`src/rtl/mips_multicycle_controller_if.sv`:
```
// Control bundle between the multicycle MIPS sequencer (master) and its datapath (slave).
// The datapath supplies the decoded opcode and memory-ready; the sequencer drives every enable/select.
interface mips_multicycle_controller_if #(
  parameter int CNT_W = 32
);
  logic [5:0]       opcode;
  logic             mem_ready;
  logic             pc_write;
  logic             pc_write_cond;
  logic             i_or_d;
  logic             mem_read;
  logic             mem_write;
  logic             ir_write;
  logic             mem_to_reg;
  logic             reg_dst;
  logic             reg_write;
  logic             alu_src_a;
  logic [1:0]       alu_src_b;
  logic [1:0]       alu_op;
  logic [1:0]       pc_source;
  logic [3:0]       state;
  logic [CNT_W-1:0] instr_retired;
  logic             trap;
  logic             trap_timeout;

  modport master (
    input  opcode, mem_ready,
    output pc_write, pc_write_cond, i_or_d, mem_read, mem_write, ir_write,
           mem_to_reg, reg_dst, reg_write, alu_src_a, alu_src_b, alu_op,
           pc_source, state, instr_retired, trap, trap_timeout
  );

  modport slave (
    output opcode, mem_ready,
    input  pc_write, pc_write_cond, i_or_d, mem_read, mem_write, ir_write,
           mem_to_reg, reg_dst, reg_write, alu_src_a, alu_src_b, alu_op,
           pc_source, state, instr_retired, trap, trap_timeout
  );
endinterface

```
`src/rtl/mips_multicycle_controller.sv`:
```
// Multicycle MIPS sequencer: per-state datapath controls, ready-based memory stalls,
// retired-instruction counter and sticky trap on illegal opcode or memory timeout.
module mips_multicycle_controller #(
  parameter int CNT_W    = 32,
  parameter int WAIT_MAX = 255
) (
  input logic                         clk,
  input logic                         reset,
  mips_multicycle_controller_if.master bus
);
  typedef enum logic [3:0] {
    S_FETCH     = 4'd0,  S_DECODE  = 4'd1,  S_MEM_ADDR = 4'd2,  S_MEM_READ  = 4'd3,
    S_MEM_WB    = 4'd4,  S_MEM_WRITE = 4'd5, S_EXECUTE = 4'd6,  S_ALU_WB    = 4'd7,
    S_BRANCH    = 4'd8,  S_ADDI_EXEC = 4'd9, S_ADDI_WB = 4'd10, S_JUMP      = 4'd11,
    S_TRAP      = 4'd15
  } state_t;

  localparam logic [5:0]  OP_R    = 6'b000000;
  localparam logic [5:0]  OP_LW   = 6'b100011;
  localparam logic [5:0]  OP_SW   = 6'b101011;
  localparam logic [5:0]  OP_BEQ  = 6'b000100;
  localparam logic [5:0]  OP_ADDI = 6'b001000;
  localparam logic [5:0]  OP_J    = 6'b000010;
  localparam logic [15:0] WAIT_LAST = 16'(WAIT_MAX - 1);

  state_t           r_state, w_next;
  logic [15:0]      r_wait_cnt;
  logic [CNT_W-1:0] r_instr_retired;
  logic             r_trap, r_trap_timeout;

  logic       w_access, w_timeout, w_retire;
  logic       w_pc_write, w_pc_write_cond, w_i_or_d, w_mem_read, w_mem_write, w_ir_write;
  logic       w_mem_to_reg, w_reg_dst, w_reg_write, w_alu_src_a;
  logic [1:0] w_alu_src_b, w_alu_op, w_pc_source;

  assign w_access  = (r_state == S_FETCH) || (r_state == S_MEM_READ) || (r_state == S_MEM_WRITE);
  assign w_timeout = w_access && !bus.mem_ready && (r_wait_cnt == WAIT_LAST);

  // NOTE: every signal written here gets a default first, so no path can infer a latch.
  always_comb begin
    w_next          = r_state;
    w_retire        = 1'b0;
    w_pc_write      = 1'b0;
    w_pc_write_cond = 1'b0;
    w_i_or_d        = 1'b0;
    w_mem_read      = 1'b0;
    w_mem_write     = 1'b0;
    w_ir_write      = 1'b0;
    w_mem_to_reg    = 1'b0;
    w_reg_dst       = 1'b0;
    w_reg_write     = 1'b0;
    w_alu_src_a     = 1'b0;
    w_alu_src_b     = 2'b00;
    w_alu_op        = 2'b00;
    w_pc_source     = 2'b00;
    case (r_state)
      S_FETCH: begin
        w_mem_read  = 1'b1;
        w_alu_src_b = 2'b01;
        w_ir_write  = bus.mem_ready;
        w_pc_write  = bus.mem_ready;
        if (bus.mem_ready) w_next = S_DECODE;
      end
      S_DECODE: begin
        w_alu_src_b = 2'b11;
        case (bus.opcode)
          OP_R:         w_next = S_EXECUTE;
          OP_LW, OP_SW: w_next = S_MEM_ADDR;
          OP_BEQ:       w_next = S_BRANCH;
          OP_ADDI:      w_next = S_ADDI_EXEC;
          OP_J:         w_next = S_JUMP;
          default:      w_next = S_TRAP;
        endcase
      end
      S_MEM_ADDR: begin
        w_alu_src_a = 1'b1;
        w_alu_src_b = 2'b10;
        w_next      = (bus.opcode == OP_LW) ? S_MEM_READ : S_MEM_WRITE;
      end
      S_MEM_READ: begin
        w_mem_read = 1'b1;
        w_i_or_d   = 1'b1;
        if (bus.mem_ready) w_next = S_MEM_WB;
      end
      S_MEM_WB: begin
        w_mem_to_reg = 1'b1;
        w_reg_write  = 1'b1;
        w_retire     = 1'b1;
        w_next       = S_FETCH;
      end
      S_MEM_WRITE: begin
        w_mem_write = 1'b1;
        w_i_or_d    = 1'b1;
        if (bus.mem_ready) begin
          w_retire = 1'b1;
          w_next   = S_FETCH;
        end
      end
      S_EXECUTE: begin
        w_alu_src_a = 1'b1;
        w_alu_op    = 2'b10;
        w_next      = S_ALU_WB;
      end
      S_ALU_WB: begin
        w_reg_dst   = 1'b1;
        w_reg_write = 1'b1;
        w_retire    = 1'b1;
        w_next      = S_FETCH;
      end
      S_BRANCH: begin
        w_alu_src_a     = 1'b1;
        w_alu_op        = 2'b01;
        w_pc_source     = 2'b01;
        w_pc_write_cond = 1'b1;
        w_retire        = 1'b1;
        w_next          = S_FETCH;
      end
      S_ADDI_EXEC: begin
        w_alu_src_a = 1'b1;
        w_alu_src_b = 2'b10;
        w_next      = S_ADDI_WB;
      end
      S_ADDI_WB: begin
        w_reg_write = 1'b1;
        w_retire    = 1'b1;
        w_next      = S_FETCH;
      end
      S_JUMP: begin
        w_pc_source = 2'b10;
        w_pc_write  = 1'b1;
        w_retire    = 1'b1;
        w_next      = S_FETCH;
      end
      S_TRAP:  w_next = S_TRAP;
      default: w_next = S_FETCH;
    endcase
    if (w_timeout) begin
      w_next   = S_TRAP;
      w_retire = 1'b0;
    end
  end

  // NOTE: sequential state uses non-blocking assignments so all registers update from pre-edge values.
  always_ff @(posedge clk or posedge reset) begin
    if (reset) begin
      r_state         <= S_FETCH;
      r_wait_cnt      <= '0;
      r_instr_retired <= '0;
      r_trap          <= 1'b0;
      r_trap_timeout  <= 1'b0;
    end else begin
      r_state <= w_next;
      if (w_next != r_state)                r_wait_cnt <= '0;
      else if (w_access && !bus.mem_ready) r_wait_cnt <= r_wait_cnt + 16'd1;
      if (w_retire) r_instr_retired <= r_instr_retired + CNT_W'(1);
      if (w_next == S_TRAP && r_state != S_TRAP) begin
        r_trap         <= 1'b1;
        r_trap_timeout <= w_timeout;
      end
    end
  end

  // NOTE: FETCH strobes are Mealy on mem_ready, so they are gated by reset to stay quiet while it is held.
  assign bus.pc_write      = w_pc_write      & ~reset;
  assign bus.pc_write_cond = w_pc_write_cond & ~reset;
  assign bus.mem_read      = w_mem_read      & ~reset;
  assign bus.mem_write     = w_mem_write     & ~reset;
  assign bus.ir_write      = w_ir_write      & ~reset;
  assign bus.reg_write     = w_reg_write     & ~reset;
  assign bus.i_or_d        = w_i_or_d;
  assign bus.mem_to_reg    = w_mem_to_reg;
  assign bus.reg_dst       = w_reg_dst;
  assign bus.alu_src_a     = w_alu_src_a;
  assign bus.alu_src_b     = w_alu_src_b;
  assign bus.alu_op        = w_alu_op;
  assign bus.pc_source     = w_pc_source;
  assign bus.state         = r_state;
  assign bus.instr_retired = r_instr_retired;
  assign bus.trap          = r_trap;
  assign bus.trap_timeout  = r_trap_timeout;
endmodule

```
`src/flat_wrapper.sv`:
```
// flat-port wrapper written by rule: the top's interface ports become plain ports
module mips_multicycle_controller_flat 
#(
  parameter int CNT_W    = 32,
  parameter int WAIT_MAX = 255
)
  (clk, reset, bus_opcode, bus_mem_ready, bus_pc_write, bus_pc_write_cond, bus_i_or_d, bus_mem_read, bus_mem_write, bus_ir_write, bus_mem_to_reg, bus_reg_dst, bus_reg_write, bus_alu_src_a, bus_alu_src_b, bus_alu_op, bus_pc_source, bus_state, bus_instr_retired, bus_trap, bus_trap_timeout);
  mips_multicycle_controller_if #(.CNT_W(CNT_W)) bus_i ();
  input logic clk;
  input logic reset;
  input wire logic [$bits(bus_i.opcode)-1:0] bus_opcode;
  input wire logic [$bits(bus_i.mem_ready)-1:0] bus_mem_ready;
  output wire logic [$bits(bus_i.pc_write)-1:0] bus_pc_write;
  output wire logic [$bits(bus_i.pc_write_cond)-1:0] bus_pc_write_cond;
  output wire logic [$bits(bus_i.i_or_d)-1:0] bus_i_or_d;
  output wire logic [$bits(bus_i.mem_read)-1:0] bus_mem_read;
  output wire logic [$bits(bus_i.mem_write)-1:0] bus_mem_write;
  output wire logic [$bits(bus_i.ir_write)-1:0] bus_ir_write;
  output wire logic [$bits(bus_i.mem_to_reg)-1:0] bus_mem_to_reg;
  output wire logic [$bits(bus_i.reg_dst)-1:0] bus_reg_dst;
  output wire logic [$bits(bus_i.reg_write)-1:0] bus_reg_write;
  output wire logic [$bits(bus_i.alu_src_a)-1:0] bus_alu_src_a;
  output wire logic [$bits(bus_i.alu_src_b)-1:0] bus_alu_src_b;
  output wire logic [$bits(bus_i.alu_op)-1:0] bus_alu_op;
  output wire logic [$bits(bus_i.pc_source)-1:0] bus_pc_source;
  output wire logic [$bits(bus_i.state)-1:0] bus_state;
  output wire logic [$bits(bus_i.instr_retired)-1:0] bus_instr_retired;
  output wire logic [$bits(bus_i.trap)-1:0] bus_trap;
  output wire logic [$bits(bus_i.trap_timeout)-1:0] bus_trap_timeout;
  assign bus_i.opcode = bus_opcode;
  assign bus_i.mem_ready = bus_mem_ready;
  assign bus_pc_write = bus_i.pc_write;
  assign bus_pc_write_cond = bus_i.pc_write_cond;
  assign bus_i_or_d = bus_i.i_or_d;
  assign bus_mem_read = bus_i.mem_read;
  assign bus_mem_write = bus_i.mem_write;
  assign bus_ir_write = bus_i.ir_write;
  assign bus_mem_to_reg = bus_i.mem_to_reg;
  assign bus_reg_dst = bus_i.reg_dst;
  assign bus_reg_write = bus_i.reg_write;
  assign bus_alu_src_a = bus_i.alu_src_a;
  assign bus_alu_src_b = bus_i.alu_src_b;
  assign bus_alu_op = bus_i.alu_op;
  assign bus_pc_source = bus_i.pc_source;
  assign bus_state = bus_i.state;
  assign bus_instr_retired = bus_i.instr_retired;
  assign bus_trap = bus_i.trap;
  assign bus_trap_timeout = bus_i.trap_timeout;
  mips_multicycle_controller #(.CNT_W(CNT_W), .WAIT_MAX(WAIT_MAX)) u_core (.clk(clk), .reset(reset), .bus(bus_i));
endmodule
```
`config.mk`:
```
export PLATFORM = asap7
export DESIGN_NAME = mips_multicycle_controller_flat
export DESIGN_NICKNAME = d
export VERILOG_FILES = /design/src/rtl/mips_multicycle_controller_if.sv /design/src/rtl/mips_multicycle_controller.sv /design/src/flat_wrapper.sv
export SDC_FILE = /design/constraint.sdc
export NUM_CORES = 1
export LEC_CHECK = 0
export BUFFER_PORTS_ARGS = -buffer_cell BUFx2_ASAP7_75t_R
export CAP_MARGIN = 40
export CORE_ASPECT_RATIO = 0.75
export CORE_MARGIN = 2.5
export CORE_UTILIZATION = 49
export CORNER = TC
export CTS_BUF_LIST = BUFx8_ASAP7_75t_R BUFx16f_ASAP7_75t_R
export CTS_CLUSTER_SIZE = 16
export DETAILED_ROUTE_END_ITERATION = 7
export PLACE_DENSITY = 0.75
export SYNTH_ARGS = -nofsm -noshare
export SYNTH_HDL_FRONTEND = slang
export SYNTH_SLANG_ARGS = --single-unit
```
`constraint.sdc`:
```
# times in ps, capacitances in fF
create_clock -name clk -period 360 [get_ports clk]
set_clock_uncertainty 20 [all_clocks]
set_input_delay 18 -clock clk [delete_from_list [all_inputs] [get_ports clk]]
set_output_delay 18 -clock clk [all_outputs]
set_load 5 [all_outputs]
```
Word level (Yosys, flattened, before mapping):

Cells that the tools add are included.

* add/subtract/negate cells: 2
* equality and inequality tests: 21
* mux-type cells: 25
* bitwise logic cells: 7
* reductions and logical operators: 16

Operators by type and width (count)
* 32-bit by 1-bit adder with 32-bit output (second input constant): 1
* 16-bit two-way mux: 2
* 4-bit case mux with 8 select lines: 1
* 4-bit equality test (second input constant): 6
* 4-bit case mux with 5 select lines: 1
* 16-bit by 1-bit adder with 16-bit output (second input constant): 1
* 16-bit by 8-bit equality test with 1-bit output (second input constant): 1
* 4-bit by 3-bit equality test with 1-bit output (second input constant): 4
* 4-bit two-way mux: 4
* 6-bit equality test (second input constant): 2
* 1-bit two-way mux: 11
* 4-bit by 2-bit equality test with 1-bit output (second input constant): 2
* 2-bit case mux with 2 select lines: 2
* 2-bit OR reduction: 4
* 1-bit bitwise AND: 6
* 6-bit by 2-bit equality test with 1-bit output (second input constant): 1
* 6-bit by 3-bit equality test with 1-bit output (second input constant): 1
* 6-bit by 4-bit equality test with 1-bit output (second input constant): 1
* 6-bit zero test: 1
* 2-bit case mux with 3 select lines: 1
* 5-bit OR reduction: 1
* 4-bit by 1-bit equality test with 1-bit output (second input constant): 1
* 4-bit zero test: 1
* 4-bit != test: 1
* 10 further kinds: 14

* register bits after elaboration: 54
* input bits: 9
* output and inout port bits: 54

Depth between registers and ports, before layout:

Gate-level depths: netlist of run 1.

* word-level depth: 8
* mapped depth: 9

Worst setup path before layout of run 1:

No wires, ideal clock.

* kind: reg-to-reg
* from: register u_core.r_instr_retired[7] (netlist: u_core.bus.instr_retired[7])
* to: register u_core.r_instr_retired[31] (netlist: u_core.bus.instr_retired[31])
* library setup time: 28.0 ps
* arrival time: 364.7 ps
* data required time: 312.0 ps
* setup slack: -52.8 ps
* stages on the path, launching flop included: 8
* path buffers: 0
* cell sequence: DFFASRHQNx1 OR4x1 OR4x1 OR5x1 OR3x1 OR4x2 OR4x1 XNOR2x1

* word-level cells in the longest chain between the ends: 1

RTL lines
* start: declaration: line mips_multicycle_controller.sv:28 `logic [CNT_W-1:0] r_instr_retired;`
* start signal: assignment: line mips_multicycle_controller.sv:155 `if (w_retire) r_instr_retired <= r_instr_retired + CNT_W'(1);`
* 32-bit by 1-bit adder with 32-bit output: line mips_multicycle_controller.sv:155

No other way between the ends.
A chain may end at the register's enable or synchronous reset.

Worst setup path after layout of run 1:

* from: register u_core.r_instr_retired[9] (netlist: u_core.bus.instr_retired[9])
* to: register u_core.r_instr_retired[31] (netlist: u_core.bus.instr_retired[31])

The elaborated chain is that of the path after synthesis.

==> impl_metrics.yaml, run 1 <==
status:
  outcome: "complete, but fails checks"
  violations: "setup timing"
global_route:
  overflow: 0
  grt_pass1_vias: 3267
  grt_max_degree: 55
  grt_pass1_wl_um: 1610
  gr-usage-all-layers_pct: 5.60
power_and_ir_drop:
  power.net_switching_uw: 377
  pwr-share-seq_pct: 22.3
  irDropWorstVdd_mv: 6.52
  finalPower_uw: 863
  combPwrFrac_pct: 64.3
  p_clk_share_pct: 13.4
  power_leakage_nw: 55.2
  p_per_area_nw_per_um2: 13800
  internal_power_uw: 486
  p_sw_share_pct: 43.7
cts:
  cts_inserted_buffers: 5
  cts_hold_buffers: 0
  cts_tree: "built"
  clockRootBuffer: "BUFx8"
  htree_levels: 2
  clk_latency_ps: 51
  cts_sinks: 54
  cts_buffer_depth: 2
  path_clk_slew_ps: 21
layout:
  insertedDiodeCount: 0
  area_delta_synth_final_pct: 33.9
  mostFrequentLayoutCells: "BUFx2, DFFASRHQNx1, TIEHIx1"
  finalNonFillerCells: 559
  fin_nets: 507
  multi_input_area_um2: 24.0
  drive_gt1_share_pct: 48.3
  layout_commonest_cell: "BUFx2"
  seqCellArea_um2: 20.5
  nFillCells: 473
routing:
  viasPerCell: 6.53
  ant_nets: 0
  num_vias: 3651
  wire_per_inst_um: 1.90
  drt_iter0_markers: 115
  drt-pass1-iter-count: 4
  drc: 0
  routed_wl_um: 1060
floorplanning:
  core_um2: 91.0
  dieArea_um2: 219
  initial_core_util_pct: 51.5
  rows: 30
  ios: 63
  die_y_um: 13.5
  die_w_um: 16.3
synthesis:
  synth_cells: 322
  synth.avg_cell_area_um2: 0.146
  ys_seq_area_share_pct: 43.7
  syn_area_um2: 46.9
  synth_cell_types: 30
  ys_ff_latch: 54
  synth-warning-count: 1
timing:
  maxSlewHeadroom_pct: 48.3
  hold_violations: 0
  tightestPinTransition_ps: 165
  setup_slack_ps: -21.7
  setup_violations: 12
  post-route-period-util_pct: 106
  clock.fmax_mhz: 2620
  maxSlewViolCount: 0
  tns_ps: -155
  rsz0062_at_grt: "yes"
  post-route-min-period_ps: 382
placed_design:
  gp_congestion: 0.537
  portBuffers: 62
  post-place-cells: 534
  hpwl_um: 802
worst_setup_path:
  start_kind: "flop"
  r2r_end: "u_core.bus.instr_retired[31]"
  reg2reg_depth: 7
  required_ps: 372
  crit_type: "reg2reg"
  cp.arrival_ps: 394
  r2r_start: "u_core.bus.instr_retired[9]"
  cp_max_fo: 2
  end_kind: "flop"
  rrSetupSlack_ps: -22
hold_path:
  hold_start: "bus_opcode[3]"
  hold_class: "in2reg"
  hold_depth: 4
  hold_end: "u_core.bus.state[1]"
job:
  drv_cap: 0
==> Yosys cell counts, drive strengths merged <==
cell type	n	area, um^2
AND2	16	1.40
AND3	11	0.962
AND4	8	0.816
AND5	4	0.467
AO21	11	0.962
AO22	1	0.131
AO221	1	0.146
AO222	1	0.175
AO32	1	0.117
AOI221	1	0.204
BUF	12	0.889
DFFASRHQN	54	20.5
INV	44	1.97
NAND2	7	0.612
NOR2	18	1.57
NOR3	1	0.160
OA21	9	0.919
OA211	17	1.98
OAI21	6	0.700
OR2	12	1.05
OR3	26	2.27
OR4	9	0.933
OR5	7	0.816
TIEHI	1	0.0437
XNOR2	31	5.00
XOR2	13	2.08
==> layout make-up <==
cell class              count  share of cell area, %
clock buffers               5                   1.39
repair buffers            126                   17.0
inverters                  44                   3.37
tie cells                  54                   3.76
flip-flops and latches     54                   32.6
well taps                  60                   2.79
multi-input cells         213                   38.3
clock inverters             3                  0.790
==> critical path, stage by stage, from the launching register on <==
cell and delay, ps:
DFFASRHQNx1 63, OR4x1 45, OR4x1 38, OR5x1 53
OR3x1 34, OR4x2 48, OR4x1 48, XNOR2x1 15
==> sequential cells by signal, summed over array words and instances, names as in the netlist <==
register and flops:
u_core.bus.instr_retired 32, u_core.r_wait_cnt 16, u_core.bus.state 4, u_core.bus.trap_timeout 1, u_core.bus.trap 1
==> per-layer routing <==
layer	global-route usage, %	wire (um)	up-vias
M1	-	-	1386
M5	1.47	35	0
M7	0	0	-
M6	0	0	0
M3	10.8	497	242
M2	12.3	378	1991
M4	2.66	153	32
==> cells by family (layout without fill, tap and decap cells) <==
family | Yosys count | in the layout | synth area share, %
XOR/XNOR | 44 | 45 | 15.1
AND/OR/NAND/NOR | 119 | 119 | 23.6
buffers and inverters | 56 | 178 | 6.10
AO/OA/AOI/OAI | 48 | 49 | 11.4
flip-flops | 54 | 54 | 43.7
other | 1 | 54 | 0.0933
==> worst max-delay path by stage <==
| stage | cells past startpoint | to | from | slack [ps] |
|---|---|---|---|---|
| final | 7 | u_core.bus.instr_retired[31] | u_core.bus.instr_retired[9] | -22 |
| after global placement | 8 | u_core.bus.instr_retired[30] | u_core.bus.instr_retired[9] | -24 |
| after detailed placement | 7 | u_core.bus.instr_retired[31] | u_core.bus.instr_retired[9] | -27 |
| after floorplan | 7 | u_core.bus.instr_retired[31] | u_core.bus.instr_retired[7] | -53 |
| after global routing | 7 | u_core.bus.instr_retired[31] | u_core.bus.instr_retired[9] | -28 |
| after CTS | 7 | u_core.bus.instr_retired[31] | u_core.bus.instr_retired[6] | -24 |
==> power by group through the flow <==
stage / sequential [mW] / clock, mW / combinational (mW)
floorplan: 0.199 / 0 / 0.363
global placement: 0.197 / 0 / 0.493
detailed placement: 0.198 / 0 / 0.496
CTS: 0.192 / 0.118 / 0.515
global route: 0.194 / 0.121 / 0.578
finish: 0.192 / 0.116 / 0.555
==> per-stage QoR <==
step | utilization, % | setup WS (ps) | cell area, um^2 | hold WS (ps)
CTS | 67.3 | -24.0 | 61.2 | 6.18
detailed placement | 65.2 | -27.0 | 59.3 | 46.4
global placement | 65.2 | -23.7 | 59.3 | 46.3
global route | 69.0 | -27.7 | 62.8 | 8.90
floorplan | - | -52.8 | 49.5 | 29.6
finish | 69.0 | -21.7 | 62.8 | 6.00
==> timing repair <==
item | 4_1_cts | 5_1_grt
cloned | 1 | 3
pin swaps | 14 | 18
setup buffers | 1 | 12
endpoints found under the setup margin | 34 | 34
resized for setup | 6 | 4
Power figures use the tool's default switching activity.
==> run 2, diff against run 1 <==
CELL_PAD_IN_SITES_DETAIL_PLACEMENT = 0   (was not set)
CELL_PAD_IN_SITES_GLOBAL_PLACEMENT = 1   (was not set)
CORE_UTILIZATION = 42   (was 49)
CTS_BUF_LIST = BUFx8_ASAP7_75t_R   (was BUFx8_ASAP7_75t_R BUFx16f_ASAP7_75t_R)
PLACE_DENSITY = not set   (was 0.75)
PLACE_DENSITY_LB_ADDON = 0.1   (was not set)
SKIP_CTS_REPAIR_TIMING = 1   (was not set)
==> run 2 against run 1 <==
  * Via count decreased by 0.14%
  * Largest power group unchanged
  * Non-clock buffer count grew 2
  * Fmax decreased by 0.26%
  * Critical endpoint is now u_core.bus.instr_retired[30]
  * Critical path depth up 1
  * Critical path type unchanged
  * Utilization down 11 points
  * The flow still finishes with violations (setup timing)
==> impl_metrics.yaml, run 2 (same netlist as run 1, synthesis figures left out) <==
placed_design:
  portBuffers: 62
  gp_congestion: 0.535
  hpwl_um: 799
  dpl_cell_area_um2: 59.9
routing:
  wl_m3_um: 463
  route.m4.wl_um: 133
  ant_nets: 0
  num_vias: 3646
  drt-pass1-iter-count: 3
  wire_per_inst_um: 1.87
  drt_iter0_markers: 129
  viasPerCell: 6.44
  routed_wl_um: 1060
  drc: 0
  wl_m2_um: 429
layout:
  drive_gt1_share_pct: 48.8
  mostFrequentLayoutCells: "BUFx2, BUFx3, DFFASRHQNx1, TIEHIx1, INVx1"
  area_delta_synth_final_pct: 34.4
  fin_nets: 508
  layout_commonest_cell: "BUFx2"
  largest_register_ffs: 32
  insertedDiodeCount: 0
  fin_area_um2: 63.0
timing:
  hold_violations: 0
  post-route-period-util_pct: 106
  setup_slack_ps: -22.8
  maxSlewHeadroom_pct: 45.6
  clock.fmax_mhz: 2610
  post-route-min-period_ps: 383
  tightestPinTransition_ps: 174
  maxSlewViolCount: 0
  setup_violations: 21
  holdWs_ps: 3.87
  rsz0062_at_grt: "yes"
worst_setup_path:
  crit_chain: "OR4x1, OR4x1, OR5x1, OR3x1, OR4x2, BUFx6f, NOR3x2, OA21x2"
  slowest_stage: "DFFASRHQNx1"
  slowest_delay_ps: 64
  cp.arrival_ps: 396
  cp_max_fo: 5
  required_ps: 373
  path_common_cell: "OR4x1"
  end_kind: "flop"
  r2r_end: "u_core.bus.instr_retired[30]"
  r2r_start: "u_core.bus.instr_retired[6]"
  cpLargestDelayFamily: "simple AND/OR/NAND/NOR gates"
  crit_type: "reg2reg"
  rrSetupSlack_ps: -23
  worst-path-buf-inv: 1
  reg2reg_depth: 8
  start_kind: "flop"
floorplanning:
  dieArea_um2: 243
  initial_core_util_pct: 43.3
  die_y_um: 14.1
  rows: 33
  core_um2: 108
  ios: 63
  die_w_um: 17.2
cts:
  clk_latency_ps: 51
  htree_levels: 2
  cts_sinks: 54
  cts_inserted_buffers: 5
  clockRootBuffer: "BUFx8"
  cts_buffer_depth: 2
  path_clk_slew_ps: 19
  cts_tree: "built"
global_route:
  gr-usage-all-layers_pct: 5.17
  grt_pass1_wl_um: 1670
  grt_pass1_vias: 3248
  grt_max_degree: 55
  overflow: 0
status:
  violations: "setup timing"
  outcome: "complete, but fails checks"
job:
  drv_cap: 0
power_and_ir_drop:
  irDropWorstVdd_mv: 4.93
  power_leakage_nw: 55.4
  p_per_area_nw_per_um2: 13400
hold_path:
  hold_class: "in2async"
run 2: changes by cell type in the layout (fill, tap and decap cells not counted), sizes merged:
cell | previous run | this run
OA21 | 10 | 9
CKINVDC | 1 | 0
INV | 46 | 47
BUF | 131 | 133
run 2: final cells by class:
| cell class | instances | area, um^2 |
|---|---|---|
| clock inverters | 3 | 0.248 |
| clock buffers | 5 | 0.875 |
| repair buffers | 128 | 10.6 |
| inverters | 44 | 2.11 |
| fillers | 592 | 45.3 |
| well taps | 66 | 1.92 |
| flip-flops and latches | 54 | 20.5 |
| tie cells | 54 | 2.36 |
| multi-input cells | 212 | 24.3 |
run 2: stage by stage:
stage	setup TNS [ps]	setup WS (ps)	utilization, %	total power [mW]	instances
4_1_cts	-469	-34.1	56.4	0.813	554
2_1_floorplan	-367	-52.8	-	0.562	375
5_1_grt	-386	-31.5	58.2	0.877	566
3_5_place_dp	-330	-35.0	55.4	0.700	546
6_report	-184	-22.8	58.2	0.843	566
3_3_place_gp	-303	-30.6	55.4	0.699	546
run 2: routing by layer:
metal	vias to the layer above	GRT usage, %	part of all wire, %
M5	0	1.20	3.3
M2	2019	11.7	40
M7	-	0	0
M3	208	9.20	44
M1	1385	-	-
M6	0	0	0
M4	34	3.16	13
run 2: power breakdown:
group,internal [mW],total (mW),switching [mW]
Clock,0.0516,0.113,0.0618
Combinational,0.250,0.537,0.287
Sequential,0.172,0.193,0.0211
Total,0.473,0.843,0.370
run 2: worst max-delay path by stage:
| stage | start | end | cells past startpoint |
|---|---|---|---|
| after global placement | u_core.bus.instr_retired[9] | u_core.bus.instr_retired[23] | 7 |
| after floorplan | u_core.bus.instr_retired[7] | u_core.bus.instr_retired[31] | 7 |
| after detailed placement | u_core.bus.instr_retired[8] | u_core.bus.instr_retired[23] | 7 |
| after global routing | u_core.bus.instr_retired[6] | u_core.bus.instr_retired[30] | 8 |
| after CTS | u_core.bus.instr_retired[8] | u_core.bus.instr_retired[23] | 7 |
| final | u_core.bus.instr_retired[6] | u_core.bus.instr_retired[30] | 8 |
run 2: worst min-delay path: stages:
cell and delay, ps:
BUFx2 16, INVx2 13, BUFx3 67
==> run 3, diff against run 2 <==
--- a/config.mk
+++ b/config.mk
@@ -6,15 +6,15 @@
 export NUM_CORES = 1
 export LEC_CHECK = 0
-export BUFFER_PORTS_ARGS = -buffer_cell BUFx2_ASAP7_75t_R
-export CAP_MARGIN = 40
+export CAP_MARGIN = 25
 export CELL_PAD_IN_SITES_DETAIL_PLACEMENT = 0
 export CELL_PAD_IN_SITES_GLOBAL_PLACEMENT = 1
 export CORE_ASPECT_RATIO = 0.75
 export CORE_MARGIN = 2.5
-export CORE_UTILIZATION = 42
+export CORE_UTILIZATION = 47
 export CORNER = TC
 export CTS_BUF_LIST = BUFx8_ASAP7_75t_R
 export CTS_CLUSTER_SIZE = 16
 export DETAILED_ROUTE_END_ITERATION = 7
+export DONT_BUFFER_PORTS = 1
 export PLACE_DENSITY_LB_ADDON = 0.1
 export SKIP_CTS_REPAIR_TIMING = 1
==> constraint.sdc (replaced) <==
# times in ps, capacitances in fF
create_clock -name clk -period 360 [get_ports clk]
set_clock_uncertainty 20 [all_clocks]
set_input_delay 0 -clock clk [delete_from_list [all_inputs] [get_ports clk]]
set_output_delay 0 -clock clk [all_outputs]
set_load 5 [all_outputs]
==> run 3 against run 2 <==
  * The flow still finishes with violations (setup timing)
  * Design area down 4.2%
  * Fmax down 0.94%
  * Die area down 7.3%
  * Non-clock buffer count down 41
  * Sequential cell count unchanged
  * Count of clock-buffer cells in the layout unchanged
  * Clock power about the same
  * Total power down 1.4%
  * Largest cell class unchanged
  * Largest power group unchanged
  * Highest routed layer unchanged
==> impl_metrics.yaml, run 3 (same netlist as run 1, synthesis figures left out) <==
worst_setup_path:
  path_common_cell: "OR4x1"
  required_ps: 370
  cp_max_fo: 2
  crit_chain: "OR4x1, OR4x1, OR5x1, OR3x1, OR4x2, OR4x1, XNOR2x1"
  slowest_delay_ps: 63
  worst-path-buf-inv: 0
  end_kind: "flop"
  cpLargestDelayFamily: "simple AND/OR/NAND/NOR gates"
  cp.arrival_ps: 396
  crit_type: "reg2reg"
  start_kind: "flop"
  slowest_stage: "DFFASRHQNx1"
layout:
  mostFrequentLayoutCells: "BUFx3, DFFASRHQNx1, TIEHIx1"
  finalNonFillerCells: 522
  fin_nets: 468
  layout_commonest_cell: "BUFx3"
  insertedDiodeCount: 0
  drive_gt1_share_pct: 44.1
  area_delta_synth_final_pct: 28.7
  fin_area_um2: 60.3
  largest_register_ffs: 32
placed_design:
  gp_congestion: 0.533
  place_ws_ps: -28.7
  hpwl_um: 786
  dpl_cell_area_um2: 55.5
  portBuffers: 0
  post-place-cells: 481
cts:
  htree_levels: 2
  clk_latency_ps: 51
  cts_sinks: 54
  cts_buffer_depth: 2
  cts_inserted_buffers: 5
  clockRootBuffer: "BUFx8"
  path_clk_slew_ps: 21
  cts_tree: "built"
floorplanning:
  core_um2: 95.8
  die_y_um: 13.6
  rows: 31
  dieArea_um2: 226
  die_w_um: 16.5
  initial_core_util_pct: 48.9
  ios: 63
routing:
  drt-pass1-iter-count: 4
  routed_wl_um: 1040
  route.m4.wl_um: 160
  wl_m2_um: 394
  drc: 0
  viasPerCell: 6.66
  num_vias: 3474
  wire_per_inst_um: 2.00
  drt_iter0_markers: 75
  ant_nets: 0
  wl_m3_um: 447
timing:
  rsz0062_at_grt: "yes"
  setup_slack_ps: -26.4
  maxSlewHeadroom_pct: 60.2
  clock.fmax_mhz: 2590
  post-route-period-util_pct: 107
  post-route-min-period_ps: 386
  hold_violations: 0
  tightestPinTransition_ps: 127
  maxSlewViolCount: 0
  setup_violations: 17
power_and_ir_drop:
  power_leakage_nw: 51.8
  p_per_area_nw_per_um2: 13800
  irDropWorstVdd_mv: 4.13
global_route:
  grt_pass1_wl_um: 1510
  grt_pass1_vias: 2982
  grt_max_degree: 37
  gr-usage-all-layers_pct: 5.29
  overflow: 0
status:
  violations: "setup timing"
  outcome: "complete, but fails checks"
job:
  drv_cap: 0
hold_path:
  hold_class: "in2async"
run 3: worst register-to-register path, stage by stage (launching register included):
cell and delay, ps:
DFFASRHQNx1 63, OR4x1 46, OR4x1 40, OR5x1 54
OR3x1 35, OR4x2 48, OR4x1 45, XNOR2x1 15
run 3: report_power, final:
group	internal [mW]	switching, mW	total, mW
Sequential	0.172	0.0237	0.196
Combinational	0.241	0.283	0.524
Clock	0.0515	0.0602	0.112
Total	0.465	0.367	0.832
run 3: per-stage QoR:
| stage | util, % | power (mW) | setup TNS (ps) | hold slack (ps) |
|---|---|---|---|---|
| floorplan | - | 0.562 | -367 | 11.6 |
| global placement | 58.0 | 0.658 | -248 | -0.0895 |
| detailed placement | 58.0 | 0.659 | -272 | 0.533 |
| CTS | 59.1 | 0.769 | -364 | -56.9 |
| global route | 62.9 | 0.861 | -403 | 5.87 |
| finish | 62.9 | 0.832 | -263 | 3.77 |
run 3: per-layer routing:
layer	part of all wire [%]	track usage (%)	vias up
M4	15	3.90	39
M7	0	0	-
M6	0	0	0
M2	38	11.5	1915
M5	4.0	1.51	0
M3	43	9.23	214
M1	-	-	1306
run 3: final timing paths:
path / startpoint / to / slack, ps / cells past startpoint
hold / removal: reset / u_core.r_wait_cnt[2] / 4 / 5
hold reg to reg: u_core.bus.instr_retired[30] / u_core.bus.instr_retired[31] / 60 / 2
max in group asynchronous: reset / u_core.r_wait_cnt[8] / 264 / 5
setup / recovery: u_core.bus.instr_retired[6] / u_core.bus.instr_retired[31] / -26 / 7
setup reg to reg: u_core.bus.instr_retired[6] / u_core.bus.instr_retired[31] / -26 / 7
min in group clk: bus_mem_ready / u_core.bus.trap_timeout / 5 / 4
run 3: final cells by class:
class	count	area [um^2]
sequential	54	20.5
clock inverter	3	0.248
inverter	44	2.11
tie	54	2.36
tap	62	1.81
multi-input combinational	213	24.4
clock buffer	5	0.875
fill	525	35.5
timing repair buffer	87	8.06
